==> config.mk <==
export PLATFORM = ihp-sg13g2
export DESIGN_NAME = led_sweep_ctrl_flat
export DESIGN_NICKNAME = d
export VERILOG_FILES = /design/src/rtl/led_sweep_pkg.sv /design/src/rtl/led_sweep_ctrl_if.sv /design/src/rtl/four_16bin_decoder.sv /design/src/rtl/led_sweep_ctrl_tick_prescaler.sv /design/src/rtl/led_sweep_ctrl.sv /design/src/flat_wrapper.sv
export SDC_FILE = /design/constraint.sdc
export NUM_CORES = 1
export LEC_CHECK = 0
export ABC_AREA = 1
export BUFFER_PORTS_ARGS = -buffer_cell sg13g2_buf_2
export CAP_MARGIN = 20
export CORE_UTILIZATION = 50
export CTS_BUF_LIST = sg13g2_buf_4 sg13g2_buf_8 sg13g2_buf_16
export DETAILED_ROUTE_END_ITERATION = 10
export PLACE_DENSITY = 0.77
export SLEW_MARGIN = 20
export SYNTH_ARGS = -nofsm -noshare
export SYNTH_HDL_FRONTEND = slang
export SYNTH_SLANG_ARGS = --single-unit
==> constraint.sdc <==
create_clock -name clk -period 3.4 [get_ports clk]
set_input_delay 0.17 -clock clk [delete_from_list [all_inputs] [get_ports clk]]
set_output_delay 0.17 -clock clk [all_outputs]
set_load 0.03 [all_outputs]
==> src/rtl/led_sweep_pkg.sv <==
// Shared types and constants for the LED sweep sequencer.
// Mode codes, FSM state and LED index width.
package led_sweep_pkg;

    localparam int          LED_IDX_W = 4;
    localparam logic [3:0]  LED_MAX   = 4'd15;

    localparam logic [1:0]  MODE_UP   = 2'b00;
    localparam logic [1:0]  MODE_DOWN = 2'b01;
    localparam logic [1:0]  MODE_PING = 2'b10;
    localparam logic [1:0]  MODE_ONCE = 2'b11;

    typedef enum logic {
        IDLE,
        RUN
    } state_t;

    typedef enum logic {
        DIR_UP,
        DIR_DOWN
    } dir_t;

endpackage

==> src/rtl/led_sweep_ctrl_if.sv <==
// Control/status bundle between board logic and the sweep sequencer.
// master = board side (drives start/stop/mode), slave = sequencer.
interface led_sweep_ctrl_if;
    import led_sweep_pkg::*;

    logic                 start;
    logic                 stop;
    logic [1:0]           mode;
    logic                 en;
    logic [LED_IDX_W-1:0] a;
    logic                 busy;
    logic                 wrap;

    modport master (
        output start,
        output stop,
        output mode,
        input  en,
        input  a,
        input  busy,
        input  wrap
    );

    modport slave (
        input  start,
        input  stop,
        input  mode,
        output en,
        output a,
        output busy,
        output wrap
    );

endinterface

==> src/rtl/four_16bin_decoder.sv <==
// 4-to-16 one-hot decoder with active-high enable.
// Board-side consumer of the sweep sequencer outputs.
module four_16bin_decoder (
    input  logic        i_en,
    input  logic [3:0]  i_sel,
    output logic [15:0] o_y
);

    // One-hot decode of the select when enabled, all dark otherwise.
    always_comb begin
        o_y = '0;
        if (i_en) begin
            o_y[i_sel] = 1'b1;
        end
    end

endmodule

==> src/rtl/led_sweep_ctrl_tick_prescaler.sv <==
// Step-rate prescaler: one-cycle tick every TICK_DIV cycles.
// clr holds the count at zero so a fresh run starts a full period.
module tick_prescaler #(
    parameter int TICK_DIV = 25_000_000
) (
    input  logic clk,
    input  logic rst,
    input  logic clr,
    output logic tick
);

    localparam int CNT_W = (TICK_DIV > 1) ? $clog2(TICK_DIV) : 1;
    localparam logic [CNT_W-1:0] CNT_LAST = CNT_W'(TICK_DIV - 1);

    logic [CNT_W-1:0] r_cnt;
    logic             w_last;

    assign w_last = (r_cnt == CNT_LAST);
    assign tick   = !clr && w_last;

    // Count 0..TICK_DIV-1 and roll over; clr or rst parks it at zero.
    always_ff @(posedge clk) begin
        if (rst || clr) begin
            r_cnt <= '0;
        end else if (w_last) begin
            r_cnt <= '0;
        end else begin
            r_cnt <= r_cnt + CNT_W'(1);
        end
    end

endmodule

==> src/rtl/led_sweep_ctrl.sv <==
// LED sweep sequencer: steps the decoder select through
// up/down/ping-pong/one-shot patterns at a prescaled rate.
module led_sweep_ctrl
    import led_sweep_pkg::*;
#(
    parameter int TICK_DIV = 25_000_000
) (
    input  logic                clk,
    input  logic                rst,
    led_sweep_ctrl_if.slave     bus,
    output logic [15:0]         o_led
);

    state_t               r_state;
    dir_t                 r_dir;
    logic [1:0]           r_mode_q;
    logic                 r_en;
    logic [LED_IDX_W-1:0] r_a;
    logic                 r_busy;
    logic                 r_wrap;

    logic                 w_clr;
    logic                 w_tick;

    assign w_clr = (r_state != RUN) || bus.stop;

    tick_prescaler #(
        .TICK_DIV (TICK_DIV)
    ) u_prescaler (
        .clk  (clk),
        .rst  (rst),
        .clr  (w_clr),
        .tick (w_tick)
    );

    // Sequencer FSM with all outputs registered; stop beats a step.
    always_ff @(posedge clk) begin
        if (rst) begin
            r_state  <= IDLE;
            r_dir    <= DIR_UP;
            r_mode_q <= MODE_UP;
            r_en     <= 1'b0;
            r_a      <= '0;
            r_busy   <= 1'b0;
            r_wrap   <= 1'b0;
        end else begin
            r_wrap <= 1'b0;
            unique case (r_state)
                IDLE: begin
                    r_en   <= 1'b0;
                    r_busy <= 1'b0;
                    r_a    <= '0;
                    if (bus.start && !bus.stop) begin
                        r_state  <= RUN;
                        r_en     <= 1'b1;
                        r_busy   <= 1'b1;
                        r_mode_q <= bus.mode;
                        r_dir    <= DIR_UP;
                        r_a      <= (bus.mode == MODE_DOWN) ? LED_MAX : '0;
                    end
                end
                RUN: begin
                    if (bus.stop) begin
                        r_state <= IDLE;
                        r_en    <= 1'b0;
                        r_busy  <= 1'b0;
                        r_a     <= '0;
                    end else if (w_tick) begin
                        unique case (r_mode_q)
                            MODE_UP: begin
                                r_a    <= r_a + 4'd1;
                                r_wrap <= (r_a == LED_MAX);
                            end
                            MODE_DOWN: begin
                                r_a    <= r_a - 4'd1;
                                r_wrap <= (r_a == '0);
                            end
                            MODE_PING: begin
                                if (r_dir == DIR_UP) begin
                                    if (r_a == LED_MAX) begin
                                        r_a    <= LED_MAX - 4'd1;
                                        r_dir  <= DIR_DOWN;
                                        r_wrap <= 1'b1;
                                    end else begin
                                        r_a <= r_a + 4'd1;
                                    end
                                end else begin
                                    if (r_a == '0) begin
                                        r_a    <= 4'd1;
                                        r_dir  <= DIR_UP;
                                        r_wrap <= 1'b1;
                                    end else begin
                                        r_a <= r_a - 4'd1;
                                    end
                                end
                            end
                            MODE_ONCE: begin
                                if (r_a == LED_MAX) begin
                                    r_state <= IDLE;
                                    r_en    <= 1'b0;
                                    r_busy  <= 1'b0;
                                    r_a     <= '0;
                                    r_wrap  <= 1'b1;
                                end else begin
                                    r_a <= r_a + 4'd1;
                                end
                            end
                        endcase
                    end
                end
            endcase
        end
    end

    assign bus.en   = r_en;
    assign bus.a    = r_a;
    assign bus.busy = r_busy;
    assign bus.wrap = r_wrap;

    four_16bin_decoder u_decoder (
        .i_en  (r_en),
        .i_sel (r_a),
        .o_y   (o_led)
    );

endmodule

==> src/flat_wrapper.sv <==
// flat-port wrapper written by rule: the top's interface ports become plain ports
module led_sweep_ctrl_flat import led_sweep_pkg::*;
#(
    parameter int TICK_DIV = 25_000_000
)
  (clk, rst, o_led, bus_start, bus_stop, bus_mode, bus_en, bus_a, bus_busy, bus_wrap);
  led_sweep_ctrl_if bus_i ();
  input  logic clk;
  input  logic rst;
  output logic [15:0] o_led;
  input wire logic [$bits(bus_i.start)-1:0] bus_start;
  input wire logic [$bits(bus_i.stop)-1:0] bus_stop;
  input wire logic [$bits(bus_i.mode)-1:0] bus_mode;
  output wire logic [$bits(bus_i.en)-1:0] bus_en;
  output wire logic [$bits(bus_i.a)-1:0] bus_a;
  output wire logic [$bits(bus_i.busy)-1:0] bus_busy;
  output wire logic [$bits(bus_i.wrap)-1:0] bus_wrap;
  assign bus_i.start = bus_start;
  assign bus_i.stop = bus_stop;
  assign bus_i.mode = bus_mode;
  assign bus_en = bus_i.en;
  assign bus_a = bus_i.a;
  assign bus_busy = bus_i.busy;
  assign bus_wrap = bus_i.wrap;
  led_sweep_ctrl #(.TICK_DIV(TICK_DIV)) u_core (.clk(clk), .rst(rst), .bus(bus_i), .o_led(o_led));
endmodule
# ---- Word level (Yosys, flattened, before mapping)
# Cells that the tools add are included.
dict set report word_totals {
  mem_count 0
  latchBits 0
  inputBits 6
  register_bits 35
  elab_cells 76
  ram_bits 0
  mem_bits_ro 0
  output_inout_bits 23
}
dict set report classes {
  eq_ne 13
  n_addsub 3
  shifts 0
  order_cmp 2
  mul 0
  n_div 0
  muxes 35
  n_bitwise 2
  reduce_logical 14
}
# operator count
set op_table {}
lappend op_table {{$mux W4} 8}
lappend op_table {{$add A25 B1 Y25 const B} 1}
lappend op_table {{$eq A25 B25 Y1 const B} 1}
lappend op_table {{$mux W1} 19}
lappend op_table {{$mux W16} 1}
lappend op_table {{$pmux W4 S4} 1}
lappend op_table {{$ne A3 B3 Y1 const B} 3}
lappend op_table {{$ne A2 B2 Y1 const B} 4}
lappend op_table {{$pmux W4 S2} 1}
lappend op_table {{$pmux W1 S2} 3}
lappend op_table {{$lt A4 B5 Y1 const B} 1}
lappend op_table {{$add A4 B1 Y4 const B} 1}
lappend op_table {{$demux W1 S4} 1}
lappend op_table {{$eq A2 B1 Y1 const B} 2}
lappend op_table {{$eq A2 B2 Y1 const B} 2}
lappend op_table {{$eq A4 B4 Y1 const B} 1}
lappend op_table {{$ge A4 B1 Y1 const B} 1}
lappend op_table {{$logic_not A4 Y1} 1}
lappend op_table {{$pmux W1 S4} 1}
lappend op_table {{$reduce_and A4 Y1} 1}
lappend op_table {{$reduce_or A4 Y1} 1}
lappend op_table {{$sub A4 B1 Y4 const B} 1}
lappend op_table {{$logic_and A1 B1 Y1} 3}
lappend op_table {{$reduce_and A3 Y1} 1}
lappend op_table {{6 further kinds} 9}

# ---- Depth between registers and ports, before layout
# Gate-level depths: netlist (run 1).
dict set report depth {
  depth_word 7
  depth_mapped 12
  ltp_nobuf 12
}

# ---- Hierarchy
# From an unflattened synthesis (run 1), not the netlist that was laid out.
dict set report unflattened {
  hier_cells 258
  area_unflattened_um2 3547.2
}
# mod instances seq_area_each_um2 cells_each area_each_um2
set by_module_without_submodules {}
lappend by_module_without_submodules {tick_prescaler 1 1224.7 136 2141.0}
lappend by_module_without_submodules {led_sweep_ctrl 1 489.9 90 1166.7}
lappend by_module_without_submodules {four_16bin_decoder 1 0.0 32 239.5}

# ---- Worst setup path after synthesis (run 1)
# Ideal clock, no wire load.
dict set report synth_timing {
  path_type {reg-to-reg}
  startpoint {register u_core.u_prescaler.r_cnt[0]}
  endpoint {register u_core.u_prescaler.r_cnt[24]}
  slack_ps 1795
  required_ps 3280
  setup_ps 120
  arrival_ps 1485
  path_buffers 0
  path_stages_with_launch 12
  synth_period_minus_slack_ps 1605
  cell_sequence {dfrbpq_1 -> nand2_2 -> nor3_2 -> nand4_1 -> nor3_2 -> nand3_1 -> nor3_2 -> nand3_1 -> nor3_2 -> nand2_2 -> nand2_2 -> nor2b_2}
}
dict set report synth_between {
  elab_chain_cells 2
  elab_cells_between_ends 3
  cone_classes {add/sub (1); eq/ne (1); reduce/logical (1)}
}
# element line_no
set synth_lines {}
lappend synth_lines {{from (decl)} led_sweep_ctrl_tick_prescaler.sv:15} ;# logic [CNT_W-1:0] r_cnt;
lappend synth_lines {{from (signal assigned)} led_sweep_ctrl_tick_prescaler.sv:28} ;# r_cnt <= r_cnt + CNT_W'(1);
lappend synth_lines {{branches (longest 2 deep; another with $add A25 B1 Y25)} --}
# Parallel ways; which one is timed is not known.
# A chain may end at the register's enable or synchronous reset.

# ---- Final worst setup path (run 1)
# Same ends and word-level chain as after synthesis.

==> results of run 1 <==
==> cells in the final DEF (no fill, tap or decap) <==
cell and count:
sg13g2_nor2_1 59, sg13g2_inv_1 41, sg13g2_dfrbpq_1 35, sg13g2_tiehi 35, sg13g2_buf_2 28, sg13g2_nand2_1 25
sg13g2_nor3_1 21, sg13g2_nand3_1 13, sg13g2_a21oi_1 12, sg13g2_buf_4 9, sg13g2_o21ai_1 8, sg13g2_nor3_2 5
sg13g2_and2_1 4, sg13g2_nor4_1 4, sg13g2_a221oi_1 4, sg13g2_nand2_2 3, sg13g2_nor2b_1 3, sg13g2_buf_1 3
sg13g2_nand4_1 2, sg13g2_nand2b_1 2, sg13g2_nand3b_1 1, sg13g2_and3_1 1, sg13g2_nor2b_2 1, sg13g2_a21o_1 1
==> final cells by class <==
type / count / share of cell area
repair buffers: 31 / 0.0678
tie cells: 35 / 0.0624
inverters: 36 / 0.0482
clock buffers: 9 / 0.0321
flip-flops and latches: 35 / 0.421
clock inverters: 5 / 0.00669
multi-input cells: 169 / 0.361
==> flip-flops by register name, summed over array words and instances, names as in the netlist <==
| name | cells |
|---|---|
| u_core.bus.en | 1 |
| u_core.u_prescaler.r_cnt | 25 |
| u_core.r_mode_q | 2 |
| u_core.bus.wrap | 1 |
| u_core.r_dir | 1 |
| u_core.r_state | 1 |
| u_core.bus.a | 4 |
==> worst max path at each step <==
stage	from	to	slack [ns]	cells after the start
finish	u_core.u_prescaler.r_cnt[0]	u_core.u_prescaler.r_cnt[24]	1.47	11
global placement	u_core.u_prescaler.r_cnt[1]	u_core.u_prescaler.r_cnt[24]	1.52	11
detailed placement	u_core.u_prescaler.r_cnt[0]	u_core.u_prescaler.r_cnt[24]	1.51	11
floorplan	u_core.u_prescaler.r_cnt[0]	u_core.u_prescaler.r_cnt[24]	1.80	11
CTS	u_core.u_prescaler.r_cnt[0]	u_core.u_prescaler.r_cnt[24]	1.50	11
global route	u_core.u_prescaler.r_cnt[0]	u_core.u_prescaler.r_cnt[24]	1.25	11
==> worst reg2reg max path, stage delays in order, from the launching register on <==
cell and delay, ns:
sg13g2_dfrbpq_1 0.21, sg13g2_nand2_2 0.07, sg13g2_nor3_2 0.12, sg13g2_nand4_1 0.24, sg13g2_nor3_2 0.16, sg13g2_nand3_1 0.22
sg13g2_nor3_2 0.18, sg13g2_nand3_1 0.18, sg13g2_nor3_2 0.17, sg13g2_nand2_2 0.11, sg13g2_nand2_2 0.04, sg13g2_nor2b_2 0.09
==> per-stage QoR <==
stage	cells	utilization	total power [W]
floorplan	279	-	0.000601
global placement	306	0.600	0.000611
detailed placement	306	0.600	0.000611
CTS	320	0.624	0.000809
global route	320	0.624	0.000832
finish	320	0.624	0.000802
==> synth_stat cells <==
master and count:
sg13g2_nand3_1 13, sg13g2_and2_1 4, sg13g2_nor2b_2 1, sg13g2_a21oi_1 12
sg13g2_nor2_1 59, sg13g2_inv_1 36, sg13g2_dfrbpq_1 35, sg13g2_nor2b_1 3
sg13g2_and3_1 1, sg13g2_o21ai_1 8, sg13g2_nand2b_1 2, sg13g2_nand3b_1 1
sg13g2_nor3_1 21, sg13g2_a221oi_1 4, sg13g2_nor3_2 5, sg13g2_a21o_1 1
sg13g2_nor4_1 4, sg13g2_tiehi 1, sg13g2_buf_1 4, sg13g2_nand2_1 25
sg13g2_nand4_1 2, sg13g2_nand2_2 3
==> power breakdown <==
part / internal (W) / total, W / switching, W
Clock: 0.000101 / 0.000196 / 0.0000950
Sequential: 0.000564 / 0.000567 / 0.00000349
Combinational: 0.0000111 / 0.0000386 / 0.0000275
==> metal layers <==
metal / global-route usage / part of all wire / vias to the layer above
Metal1: - / - / 935
Metal2: 0.143 / 0.54 / 719
Metal3: 0.0885 / 0.44 / 31
Metal4: 0.00172 / 0.023 / 0
Metal5: 0 / 0 / -
==> kinds of logic (layout without fill, tap and decap cells) <==
| kind of cell | after synthesis | after routing | share of synthesized area |
|---|---|---|---|
| buf+inv | 40 | 81 | 0.0659 |
| other cells | 1 | 35 | 0.00212 |
| flops | 35 | 35 | 0.502 |
| simple gates | 144 | 144 | 0.356 |
| compound gates | 25 | 25 | 0.0738 |
==> run_summary.xml, run 1 <==
<?xml version="1.0" encoding="UTF-8"?>
<metrics>
  <group name="logic_synthesis">
    <metric name="synth.avg_cell_area" unit="um2">13.9</metric>
    <metric name="ys_ff_latch" unit="">35</metric>
    <metric name="yosys-top-cells-area" unit="">sg13g2_dfrbpq_1, sg13g2_nor2_1, sg13g2_inv_1</metric>
    <metric name="synth_top_cell_by_area" unit="">sg13g2_dfrbpq_1</metric>
    <metric name="synth_cells" unit="">245</metric>
    <metric name="post_synth_instance_area" unit="um2">3420</metric>
    <metric name="post-synth-top-area-fraction" unit="">0.502</metric>
    <metric name="synth-seq-area-share" unit="">0.502</metric>
    <metric name="synth_cell_types" unit="">22</metric>
    <metric name="synthesis.yosys.warnings" unit="">1</metric>
  </group>
  <group name="sta">
    <metric name="fin_ws" unit="ns">1.47</metric>
    <metric name="grt_setup_unrepaired" unit="">false</metric>
    <metric name="period_share" unit="">0.567</metric>
    <metric name="fin_crit" unit="ns">1.93</metric>
    <metric name="max_clock_freq" unit="MHz">519</metric>
    <metric name="timing_max_transition_violations_final" unit="">0</metric>
    <metric name="fin_hold_ws" unit="ns">0.159</metric>
    <metric name="hold_viol" unit="">0</metric>
    <metric name="worst-slew-pin-transition" unit="ns">0.241</metric>
    <metric name="max-slew-margin-rel" unit="">0.904</metric>
    <metric name="setup-violations-final" unit="">0</metric>
    <metric name="finalClockSkew" unit="ns">0.00375</metric>
    <metric name="number_of_max_fanout_violations_in_the_final_report" unit="">0</metric>
    <metric name="fin_setup_tns" unit="ns">0</metric>
  </group>
  <group name="route">
    <metric name="num_vias" unit="">1685</metric>
    <metric name="avgViaCountPerCell" unit="">5.27</metric>
    <metric name="dr.first_iter.drc_count" unit="">74</metric>
    <metric name="route.detailed.wl_per_inst" unit="um">16.9</metric>
    <metric name="metal2_length" unit="mm">2.90</metric>
    <metric name="drt_wl_total" unit="mm">5.40</metric>
    <metric name="number_of_nets_still_failing_antenna_checks_after_routing" unit="">0</metric>
    <metric name="final_routed_drc_violation_total" unit="">0</metric>
    <metric name="total_metal4_wirelength_after_detailed_routing" unit="um">123</metric>
    <metric name="wl_metal3" unit="mm">2.38</metric>
    <metric name="detail_route.first_pass.iterations" unit="">4</metric>
  </group>
  <group name="critical_path">
    <metric name="critPathBufInv" unit="">0</metric>
    <metric name="crit_path_max_fanout" unit="">4</metric>
    <metric name="start_kind" unit="">flop</metric>
    <metric name="critPathSlowestCell" unit="">sg13g2_nand4_1</metric>
    <metric name="worst_r2r_path_depth" unit="">11</metric>
    <metric name="regToRegSetupSlack" unit="ns">1.47</metric>
    <metric name="crit_required" unit="ns">3.50</metric>
    <metric name="timing.setup.critical_path_class" unit="">flop to flop</metric>
    <metric name="critical_path_arrival" unit="ns">2.02</metric>
    <metric name="end_kind" unit="">flop</metric>
    <metric name="worst_path_top_cell_family_by_delay" unit="">simple AND/OR/NAND/NOR gates</metric>
    <metric name="crit_top_cell" unit="">sg13g2_nor3_2</metric>
    <metric name="critical_path.reg2reg.endpoint" unit="">u_core.u_prescaler.r_cnt[24]</metric>
    <metric name="worst_r2r_startpoint" unit="">u_core.u_prescaler.r_cnt[0]</metric>
    <metric name="worstPathCellList" unit="">nand2_2, nor3_2, nand4_1, nor3_2, nand3_1, nor3_2, nand3_1, nor3_2, nand2_2, nand2_2, nor2b_2</metric>
    <metric name="critical_path.max_stage_delay" unit="ns">0.24</metric>
  </group>
  <group name="finish">
    <metric name="layout.area.seq" unit="um2">1710</metric>
    <metric name="nets" unit="">323</metric>
    <metric name="postLayoutCellArea" unit="um2">4070</metric>
    <metric name="multi_input_comb_area" unit="um2">1470</metric>
    <metric name="post_route_cells_drive_above_1_share" unit="">0.144</metric>
    <metric name="fillers" unit="">369</metric>
    <metric name="antenna-diode-count" unit="">0</metric>
    <metric name="flow.area_growth_from_synthesis" unit="%">19.1</metric>
  </group>
  <group name="pwr">
    <metric name="ir_drop" unit="uV">1210</metric>
    <metric name="power-per-cell-area" unit="nW/um2">197</metric>
    <metric name="power.static_leakage" unit="nW">164</metric>
  </group>
  <group name="floorplan">
    <metric name="die_h" unit="um">118</metric>
    <metric name="die_area" unit="um2">13800</metric>
    <metric name="fp-row-count" unit="">21</metric>
    <metric name="num_io_pins" unit="">29</metric>
    <metric name="initial_utilization" unit="">0.524</metric>
    <metric name="width_of_the_die" unit="um">118</metric>
    <metric name="coreArea" unit="um2">6520</metric>
    <metric name="tap_cells" unit="">0</metric>
  </group>
  <group name="placed_design">
    <metric name="hpwlAfterDp" unit="mm">4.34</metric>
    <metric name="dp_worst_setup_slack" unit="ns">1.51</metric>
    <metric name="postPlaceCellArea" unit="um2">3910</metric>
    <metric name="buffers_on_ports" unit="">28</metric>
    <metric name="gp_routability_congestion" unit="">0.457</metric>
  </group>
  <group name="global_routing">
    <metric name="pin_count_of_the_biggest_net_entering_global_routing" unit="">9</metric>
    <metric name="grt_overflow_total" unit="">0</metric>
    <metric name="grt_first_pass_wirelength" unit="mm">8.78</metric>
    <metric name="grt_util_all_layers" unit="">0.0565</metric>
    <metric name="grt_pass1_vias" unit="">1609</metric>
    <metric name="antenna_violations_before_repair" unit="">0</metric>
  </group>
  <group name="job">
    <metric name="number_of_max_cap_violations" unit="">0</metric>
  </group>
  <group name="clock_network">
    <metric name="tritoncts" unit="">done</metric>
    <metric name="clockRootBuffer" unit="">sg13g2_buf_4</metric>
    <metric name="cts.repair.resized" unit="">0</metric>
    <metric name="clkLatencyLatePin" unit="ns">0.22</metric>
    <metric name="cts_buffer_depth" unit="">2</metric>
    <metric name="cts_hold_repair.buffers" unit="">0</metric>
    <metric name="cts_max_level" unit="">3</metric>
    <metric name="tritoncts.num_buffers" unit="">9</metric>
    <metric name="cts_num_sinks" unit="">35</metric>
    <metric name="worst_setup_hold_path_clk_slew" unit="ns">0.04</metric>
    <metric name="post_cts.repair.setup_buffers" unit="">0</metric>
  </group>
  <group name="worst_hold_path">
    <metric name="timing.hold.worst.class" unit="">primary input to flop</metric>
    <metric name="worst_hold_startpoint" unit="">bus_mode[0]</metric>
    <metric name="worstHoldEndpoint" unit="">u_core.r_mode_q[0]</metric>
    <metric name="whs_path_depth" unit="">3</metric>
  </group>
  <group name="status">
    <metric name="outcome" unit="">complete, no violations</metric>
  </group>
</metrics>
Power figures use the tool's default switching activity.
==> inputs of run 2 (changes only) <==
clock period = 2 ns   (was 3.4 ns; I/O delays follow)
==> run 2 against run 1 <==
- critical path depth is the same
- power rose by 70%
- cell count grew 1.3%
- worst hold slack worse by 0.070 ns
- register-to-register slack lost 1.3 ns
- sequential share of layout area is 0.30 points lower
- setup slack got worse by 1.3 ns
- sequential cell count is the same
- largest cell class unchanged
==> run_summary.xml, run 2 (synthesis results as in run 1) <==
<?xml version="1.0" encoding="UTF-8"?>
<metrics>
  <group name="sta">
    <metric name="worst-slew-pin-transition" unit="ns">0.249</metric>
    <metric name="period_share" unit="">0.936</metric>
    <metric name="max_clock_freq" unit="MHz">534</metric>
    <metric name="hold_viol" unit="">0</metric>
    <metric name="setup-violations-final" unit="">0</metric>
    <metric name="number_of_max_fanout_violations_in_the_final_report" unit="">0</metric>
    <metric name="max-slew-margin-rel" unit="">0.901</metric>
    <metric name="timing_max_transition_violations_final" unit="">0</metric>
    <metric name="fin_hold_ws" unit="ns">0.0896</metric>
    <metric name="fin_crit" unit="ns">1.87</metric>
    <metric name="finalClockSkew" unit="ns">0.00561</metric>
  </group>
  <group name="critical_path">
    <metric name="worst_r2r_path_depth" unit="">11</metric>
    <metric name="crit_required" unit="ns">2.10</metric>
    <metric name="worstPathCellList" unit="">nand2_2, nor3_2, nand4_1, nor3_2, nand3_1, nor3_2, nand3_1, nor3_2, nand2_2, nand2_2, nor2b_2</metric>
    <metric name="setup.worst_path.end" unit="">u_core.u_prescaler.r_cnt[24]</metric>
    <metric name="critical_path_arrival" unit="ns">1.97</metric>
    <metric name="critical_path.reg2reg.endpoint" unit="">u_core.u_prescaler.r_cnt[24]</metric>
    <metric name="timing.setup.critical_path_class" unit="">flop to flop</metric>
    <metric name="critPathBufInv" unit="">0</metric>
    <metric name="crit_top_cell" unit="">sg13g2_nor3_2</metric>
    <metric name="end_kind" unit="">flop</metric>
    <metric name="critPathSlowestCell" unit="">sg13g2_nand4_1</metric>
    <metric name="path_depth" unit="">11</metric>
    <metric name="crit_path_max_fanout" unit="">4</metric>
    <metric name="worst_path_top_cell_family_by_delay" unit="">simple AND/OR/NAND/NOR gates</metric>
    <metric name="start_point_of_the_critical_path" unit="">u_core.u_prescaler.r_cnt[0]</metric>
    <metric name="critical_path.max_stage_delay" unit="ns">0.26</metric>
    <metric name="worst_r2r_startpoint" unit="">u_core.u_prescaler.r_cnt[0]</metric>
    <metric name="regToRegSetupSlack" unit="ns">0.13</metric>
    <metric name="start_kind" unit="">flop</metric>
  </group>
  <group name="global_routing">
    <metric name="grt_overflow_total" unit="">0</metric>
    <metric name="pin_count_of_the_biggest_net_entering_global_routing" unit="">9</metric>
    <metric name="grt_first_pass_wirelength" unit="mm">8.83</metric>
    <metric name="antenna_violations_before_repair" unit="">0</metric>
    <metric name="grt_pass1_vias" unit="">1616</metric>
    <metric name="grt_util_all_layers" unit="">0.0576</metric>
  </group>
  <group name="route">
    <metric name="number_of_nets_still_failing_antenna_checks_after_routing" unit="">0</metric>
    <metric name="detail_route.first_pass.iterations" unit="">4</metric>
    <metric name="dr.first_iter.drc_count" unit="">101</metric>
    <metric name="final_routed_drc_violation_total" unit="">0</metric>
    <metric name="num_vias" unit="">1693</metric>
    <metric name="avgViaCountPerCell" unit="">5.23</metric>
    <metric name="route.detailed.wl_per_inst" unit="um">16.9</metric>
    <metric name="drt_wl_total" unit="mm">5.47</metric>
  </group>
  <group name="clock_network">
    <metric name="clkLatencyLatePin" unit="ns">0.22</metric>
    <metric name="cts.repair.resized" unit="">0</metric>
    <metric name="cts_buffer_depth" unit="">2</metric>
    <metric name="worst_setup_hold_path_clk_slew" unit="ns">0.04</metric>
    <metric name="tritoncts" unit="">done</metric>
    <metric name="tritoncts.num_buffers" unit="">9</metric>
    <metric name="cts_max_level" unit="">3</metric>
    <metric name="cts_num_sinks" unit="">35</metric>
    <metric name="clockRootBuffer" unit="">sg13g2_buf_4</metric>
  </group>
  <group name="floorplan">
    <metric name="die_h" unit="um">118</metric>
    <metric name="die_area" unit="um2">13800</metric>
    <metric name="tap_cells" unit="">0</metric>
    <metric name="coreArea" unit="um2">6520</metric>
    <metric name="initial_utilization" unit="">0.524</metric>
    <metric name="num_io_pins" unit="">29</metric>
    <metric name="fp-row-count" unit="">21</metric>
    <metric name="width_of_the_die" unit="um">118</metric>
  </group>
  <group name="finish">
    <metric name="utilization" unit="">0.629</metric>
    <metric name="antenna-diode-count" unit="">0</metric>
    <metric name="layout_common_cells" unit="">sg13g2_nor2_1, sg13g2_inv_1, sg13g2_dfrbpq_1, sg13g2_tiehi, sg13g2_buf_2</metric>
    <metric name="nets" unit="">327</metric>
    <metric name="most_common_library_cell_in_the_layout_ignoring_fill_and_taps" unit="">sg13g2_nor2_1</metric>
    <metric name="post_route_cells_drive_above_1_share" unit="">0.142</metric>
    <metric name="largest-register" unit="">u_core.u_prescaler.r_cnt</metric>
    <metric name="largest_reg_flops" unit="">25</metric>
    <metric name="flow.area_growth_from_synthesis" unit="%">19.9</metric>
  </group>
  <group name="pwr">
    <metric name="ir_drop" unit="uV">4980</metric>
    <metric name="power.static_leakage" unit="nW">160</metric>
    <metric name="power-per-cell-area" unit="nW/um2">333</metric>
  </group>
  <group name="placed_design">
    <metric name="hpwlAfterDp" unit="mm">4.38</metric>
    <metric name="gp_routability_congestion" unit="">0.458</metric>
    <metric name="buffers_on_ports" unit="">28</metric>
  </group>
  <group name="status">
    <metric name="outcome" unit="">complete, no violations</metric>
  </group>
  <group name="job">
    <metric name="number_of_max_cap_violations" unit="">0</metric>
  </group>
  <group name="worst_hold_path">
    <metric name="timing.hold.worst.class" unit="">primary input to flop</metric>
  </group>
</metrics>
## run 2: cell count changes in the layout (fill, tap and decap cells not counted)
cell / previous run / this run
sg13g2_buf_1: 3 / 7
## run 2: per-stage QoR
stage	setup slack, ns	instances	TNS [ns]	instance area (um2)	total power, W
2_1_floorplan	0.395	279	0	3660	0.00102
3_3_place_gp	0.230	307	0	3920	0.00104
3_5_place_dp	0.150	307	0	3920	0.00104
4_1_cts	0.123	321	0	4080	0.00137
5_1_grt	-0.0161	324	-0.0161	4100	0.00142
6_report	0.128	324	0	4100	0.00136
## run 2: worst min-delay path by stage
stage,startpoint,end,slack [ns],cells past startpoint
after floorplan,bus_mode[0],u_core.r_mode_q[0],0.22,2
after global placement,u_core.u_prescaler.r_cnt[0],u_core.u_prescaler.r_cnt[0],0.27,1
after detailed placement,u_core.u_prescaler.r_cnt[0],u_core.u_prescaler.r_cnt[0],0.27,1
after CTS,bus_mode[1],u_core.r_mode_q[1],0.09,3
after global routing,bus_mode[0],u_core.r_mode_q[0],0.08,3
final,bus_mode[0],u_core.r_mode_q[0],0.09,3
## run 2: timing repair
action | CTS | global route
hold buffers | 0 | 0
setup endpoints to repair | 0 | 5
setup buffers | 0 | 3
## run 2: cell type report
cell class,instances,area (um2)
clock buffers,9,131
clock inverters,5,27.2
fillers,370,2420
inverters,36,196
multi-input cells,169,1470
flip-flops and latches,35,1710
tie cells,35,254
repair buffers,35,305
## run 2: layer usage
layer	global-route usage	wire length, um	up-vias
Metal5	0	0	-
Metal3	0.0823	2330	24
Metal1	-	-	943
Metal4	0	130	0
Metal2	0.158	3010	726
## run 2: power by group
part           internal [W]  switching [W]
sequential         0.000958     0.00000580
clock              0.000172       0.000161
combinational     0.0000190      0.0000466
## run 2: worst register-to-register path, delay by kind of cell, from the launching register on
family | cells | stage delay (ns)
AND/OR/NAND/NOR | 11 | 1.56
flip-flops | 1 | 0.21
==> inputs of run 3 (changes only) <==
GPL_TIMING_DRIVEN = 0   (was unset)
==> run 3 against run 2 <==
- worst hold slack got worse by 0.0099 ns
- cell count rose by 4.0%
- register-to-register slack got worse by 0.06 ns
- via count rose by 4.7%
- sequential cell count did not move
- wire length rose by 10%
- clock-buffer cell count did not move
==> run_summary.xml, run 3 (synthesis results as in run 1) <==
<?xml version="1.0" encoding="UTF-8"?>
<metrics>
  <group name="floorplan">
    <metric name="coreArea" unit="um2">6520</metric>
    <metric name="die_area" unit="um2">13800</metric>
    <metric name="width_of_the_die" unit="um">118</metric>
    <metric name="die_h" unit="um">118</metric>
    <metric name="initial_utilization" unit="">0.524</metric>
    <metric name="num_io_pins" unit="">29</metric>
    <metric name="fp-row-count" unit="">21</metric>
    <metric name="tap_cells" unit="">0</metric>
  </group>
  <group name="critical_path">
    <metric name="timing.setup.critical_path_class" unit="">flop to flop</metric>
    <metric name="crit_path_max_fanout" unit="">4</metric>
    <metric name="critPathSlowestCell" unit="">sg13g2_dfrbpq_1</metric>
    <metric name="start_point_of_the_critical_path" unit="">u_core.u_prescaler.r_cnt[0]</metric>
    <metric name="critical_path_arrival" unit="ns">2.03</metric>
    <metric name="critPathBufInv" unit="">12</metric>
    <metric name="end_kind" unit="">flop</metric>
    <metric name="worst_r2r_startpoint" unit="">u_core.u_prescaler.r_cnt[0]</metric>
    <metric name="crit_required" unit="ns">2.09</metric>
    <metric name="crit_top_cell" unit="">sg13g2_buf_1</metric>
    <metric name="critical_path.reg2reg.endpoint" unit="">u_core.u_prescaler.r_cnt[9]</metric>
    <metric name="worstPathCellList" unit="">nand2_2, nor3_2, nand4_1, buf_2, buf_1, buf_1, buf_1, buf_1, buf_1, buf_1, buf_1, buf_1, buf_1, buf_1, buf_1, nor2_1, and2_1, nor2_1, nor3_1</metric>
    <metric name="worst_r2r_path_depth" unit="">19</metric>
    <metric name="start_kind" unit="">flop</metric>
    <metric name="path_depth" unit="">19</metric>
    <metric name="setup.worst_path.end" unit="">u_core.u_prescaler.r_cnt[9]</metric>
    <metric name="regToRegSetupSlack" unit="ns">0.06</metric>
    <metric name="critical_path.max_stage_delay" unit="ns">0.21</metric>
    <metric name="worst_path_top_cell_family_by_delay" unit="">buffers and inverters</metric>
  </group>
  <group name="clock_network">
    <metric name="cts_buffer_depth" unit="">2</metric>
    <metric name="tritoncts" unit="">done</metric>
    <metric name="worst_setup_hold_path_clk_slew" unit="ns">0.05</metric>
    <metric name="tritoncts.num_buffers" unit="">9</metric>
    <metric name="cts_num_sinks" unit="">35</metric>
    <metric name="clockRootBuffer" unit="">sg13g2_buf_4</metric>
    <metric name="cts_max_level" unit="">3</metric>
    <metric name="clkLatencyLatePin" unit="ns">0.23</metric>
    <metric name="cts.repair.resized" unit="">0</metric>
  </group>
  <group name="placed_design">
    <metric name="dp_worst_setup_slack" unit="ns">0.116</metric>
    <metric name="hpwlAfterDp" unit="mm">4.61</metric>
    <metric name="gp_routability_congestion" unit="">0.457</metric>
    <metric name="buffers_on_ports" unit="">27</metric>
  </group>
  <group name="finish">
    <metric name="layout_common_cells" unit="">sg13g2_nor2_1, sg13g2_inv_1, sg13g2_dfrbpq_1, sg13g2_tiehi, sg13g2_buf_2</metric>
    <metric name="post_route_cells_drive_above_1_share" unit="">0.139</metric>
    <metric name="multi_input_comb_area" unit="um2">1470</metric>
    <metric name="largest_reg_flops" unit="">25</metric>
    <metric name="fillers" unit="">371</metric>
    <metric name="largest-register" unit="">u_core.u_prescaler.r_cnt</metric>
    <metric name="nets" unit="">340</metric>
    <metric name="layout.area.seq" unit="um2">1710</metric>
    <metric name="antenna-diode-count" unit="">0</metric>
    <metric name="most_common_library_cell_in_the_layout_ignoring_fill_and_taps" unit="">sg13g2_nor2_1</metric>
    <metric name="flow.area_growth_from_synthesis" unit="%">23.2</metric>
  </group>
  <group name="global_routing">
    <metric name="grt_first_pass_wirelength" unit="mm">9.26</metric>
    <metric name="grt_pass1_vias" unit="">1654</metric>
    <metric name="grt_util_all_layers" unit="">0.0601</metric>
    <metric name="antenna_violations_before_repair" unit="">0</metric>
    <metric name="pin_count_of_the_biggest_net_entering_global_routing" unit="">9</metric>
    <metric name="grt_overflow_total" unit="">0</metric>
  </group>
  <group name="sta">
    <metric name="timing_max_transition_violations_final" unit="">0</metric>
    <metric name="setup-violations-final" unit="">0</metric>
    <metric name="period_share" unit="">0.968</metric>
    <metric name="fin_crit" unit="ns">1.94</metric>
    <metric name="fin_ws" unit="ns">0.0631</metric>
    <metric name="hold_viol" unit="">0</metric>
    <metric name="max_clock_freq" unit="MHz">516</metric>
    <metric name="max-slew-margin-rel" unit="">0.895</metric>
    <metric name="number_of_max_fanout_violations_in_the_final_report" unit="">0</metric>
    <metric name="worst-slew-pin-transition" unit="ns">0.263</metric>
    <metric name="fin_setup_tns" unit="ns">0</metric>
    <metric name="finalClockSkew" unit="ns">0.00816</metric>
  </group>
  <group name="route">
    <metric name="avgViaCountPerCell" unit="">5.26</metric>
    <metric name="detail_route.first_pass.iterations" unit="">4</metric>
    <metric name="route.detailed.wl_per_inst" unit="um">17.9</metric>
    <metric name="number_of_nets_still_failing_antenna_checks_after_routing" unit="">0</metric>
    <metric name="dr.first_iter.drc_count" unit="">110</metric>
    <metric name="final_routed_drc_violation_total" unit="">0</metric>
    <metric name="num_vias" unit="">1772</metric>
    <metric name="drt_wl_total" unit="mm">6.02</metric>
  </group>
  <group name="pwr">
    <metric name="power-per-cell-area" unit="nW/um2">326</metric>
    <metric name="power.static_leakage" unit="nW">154</metric>
    <metric name="ir_drop" unit="uV">2490</metric>
  </group>
  <group name="status">
    <metric name="outcome" unit="">complete, no violations</metric>
  </group>
  <group name="worst_hold_path">
    <metric name="timing.hold.worst.class" unit="">primary input to flop</metric>
  </group>
  <group name="job">
    <metric name="number_of_max_cap_violations" unit="">0</metric>
  </group>
</metrics>
[run 3: changes by cell type in the layout (fill, tap and decap cells not counted), sizes merged]
cell,previous run,this run
buf,44,56
dlygate4sd3,0,1
[run 3: cell type report]
type	count	share of cell area
clock buffers	9	0.0310
repair buffers	44	0.0918
tie cells	35	0.0604
multi-input cells	169	0.349
clock inverters	5	0.00647
inverters	36	0.0466
flip-flops and latches	35	0.408
plain buffers	4	0.00690
[run 3: layer usage]
layer / routed length [um] / track usage
Metal4: 228 / 0.00310
Metal5: 0 / 0
Metal2: 3410 / 0.164
Metal3: 2380 / 0.0844
[run 3: timing repair]
action,in CTS,in global routing
hold buffers,1,0
setup endpoints to repair,0,5
setup buffers,0,13
endpoints found under the hold margin,1,0
[run 3: where the power goes]
part,total (W),internal [W],switching [W]
Sequential,0.000964,0.000958,0.00000627
Combinational,0.0000683,0.0000202,0.0000481
Clock,0.000341,0.000172,0.000169
[run 3: worst min path at each step]
stage | startpoint | end | slack [ns] | cells past startpoint
2_1_floorplan | bus_mode[0] | u_core.r_mode_q[0] | 0.22 | 2
3_3_place_gp | u_core.u_prescaler.r_cnt[0] | u_core.u_prescaler.r_cnt[0] | 0.27 | 1
3_5_place_dp | rst | u_core.bus.a[0] | 0.23 | 2
4_1_cts | bus_mode[1] | u_core.r_mode_q[1] | 0.08 | 3
5_1_grt | bus_mode[1] | u_core.r_mode_q[1] | 0.08 | 3
6_report | bus_mode[1] | u_core.r_mode_q[1] | 0.08 | 3
[run 3: stage by stage]
step / util / power (W) / instance area, um2 / hold WS [ns] / instances
5_1_grt: 0.646 / 0.00142 / 4210 / 0.0773 / 337
4_1_cts: 0.630 / 0.00138 / 4100 / 0.0760 / 324
2_1_floorplan: - / 0.00102 / 3660 / 0.223 / 279
3_3_place_gp: 0.600 / 0.00104 / 3910 / 0.274 / 306
6_report: 0.646 / 0.00137 / 4210 / 0.0797 / 337
3_5_place_dp: 0.603 / 0.00104 / 3930 / 0.235 / 309
[run 3: worst register-to-register path, stage delays in order, from the launching register on]
cell,delay (ns)
sg13g2_dfrbpq_1,0.21
sg13g2_nand2_2,0.08
sg13g2_nor3_2,0.14
sg13g2_nand4_1,0.13
sg13g2_buf_2,0.12
sg13g2_buf_1,0.07
sg13g2_buf_1,0.07
sg13g2_buf_1,0.08
sg13g2_buf_1,0.08
sg13g2_buf_1,0.08
sg13g2_buf_1,0.08
sg13g2_buf_1,0.07
sg13g2_buf_1,0.07
sg13g2_buf_1,0.07
sg13g2_buf_1,0.06
sg13g2_buf_1,0.07
sg13g2_nor2_1,0.10
sg13g2_and2_1,0.12
sg13g2_nor2_1,0.04
sg13g2_nor3_1,0.09
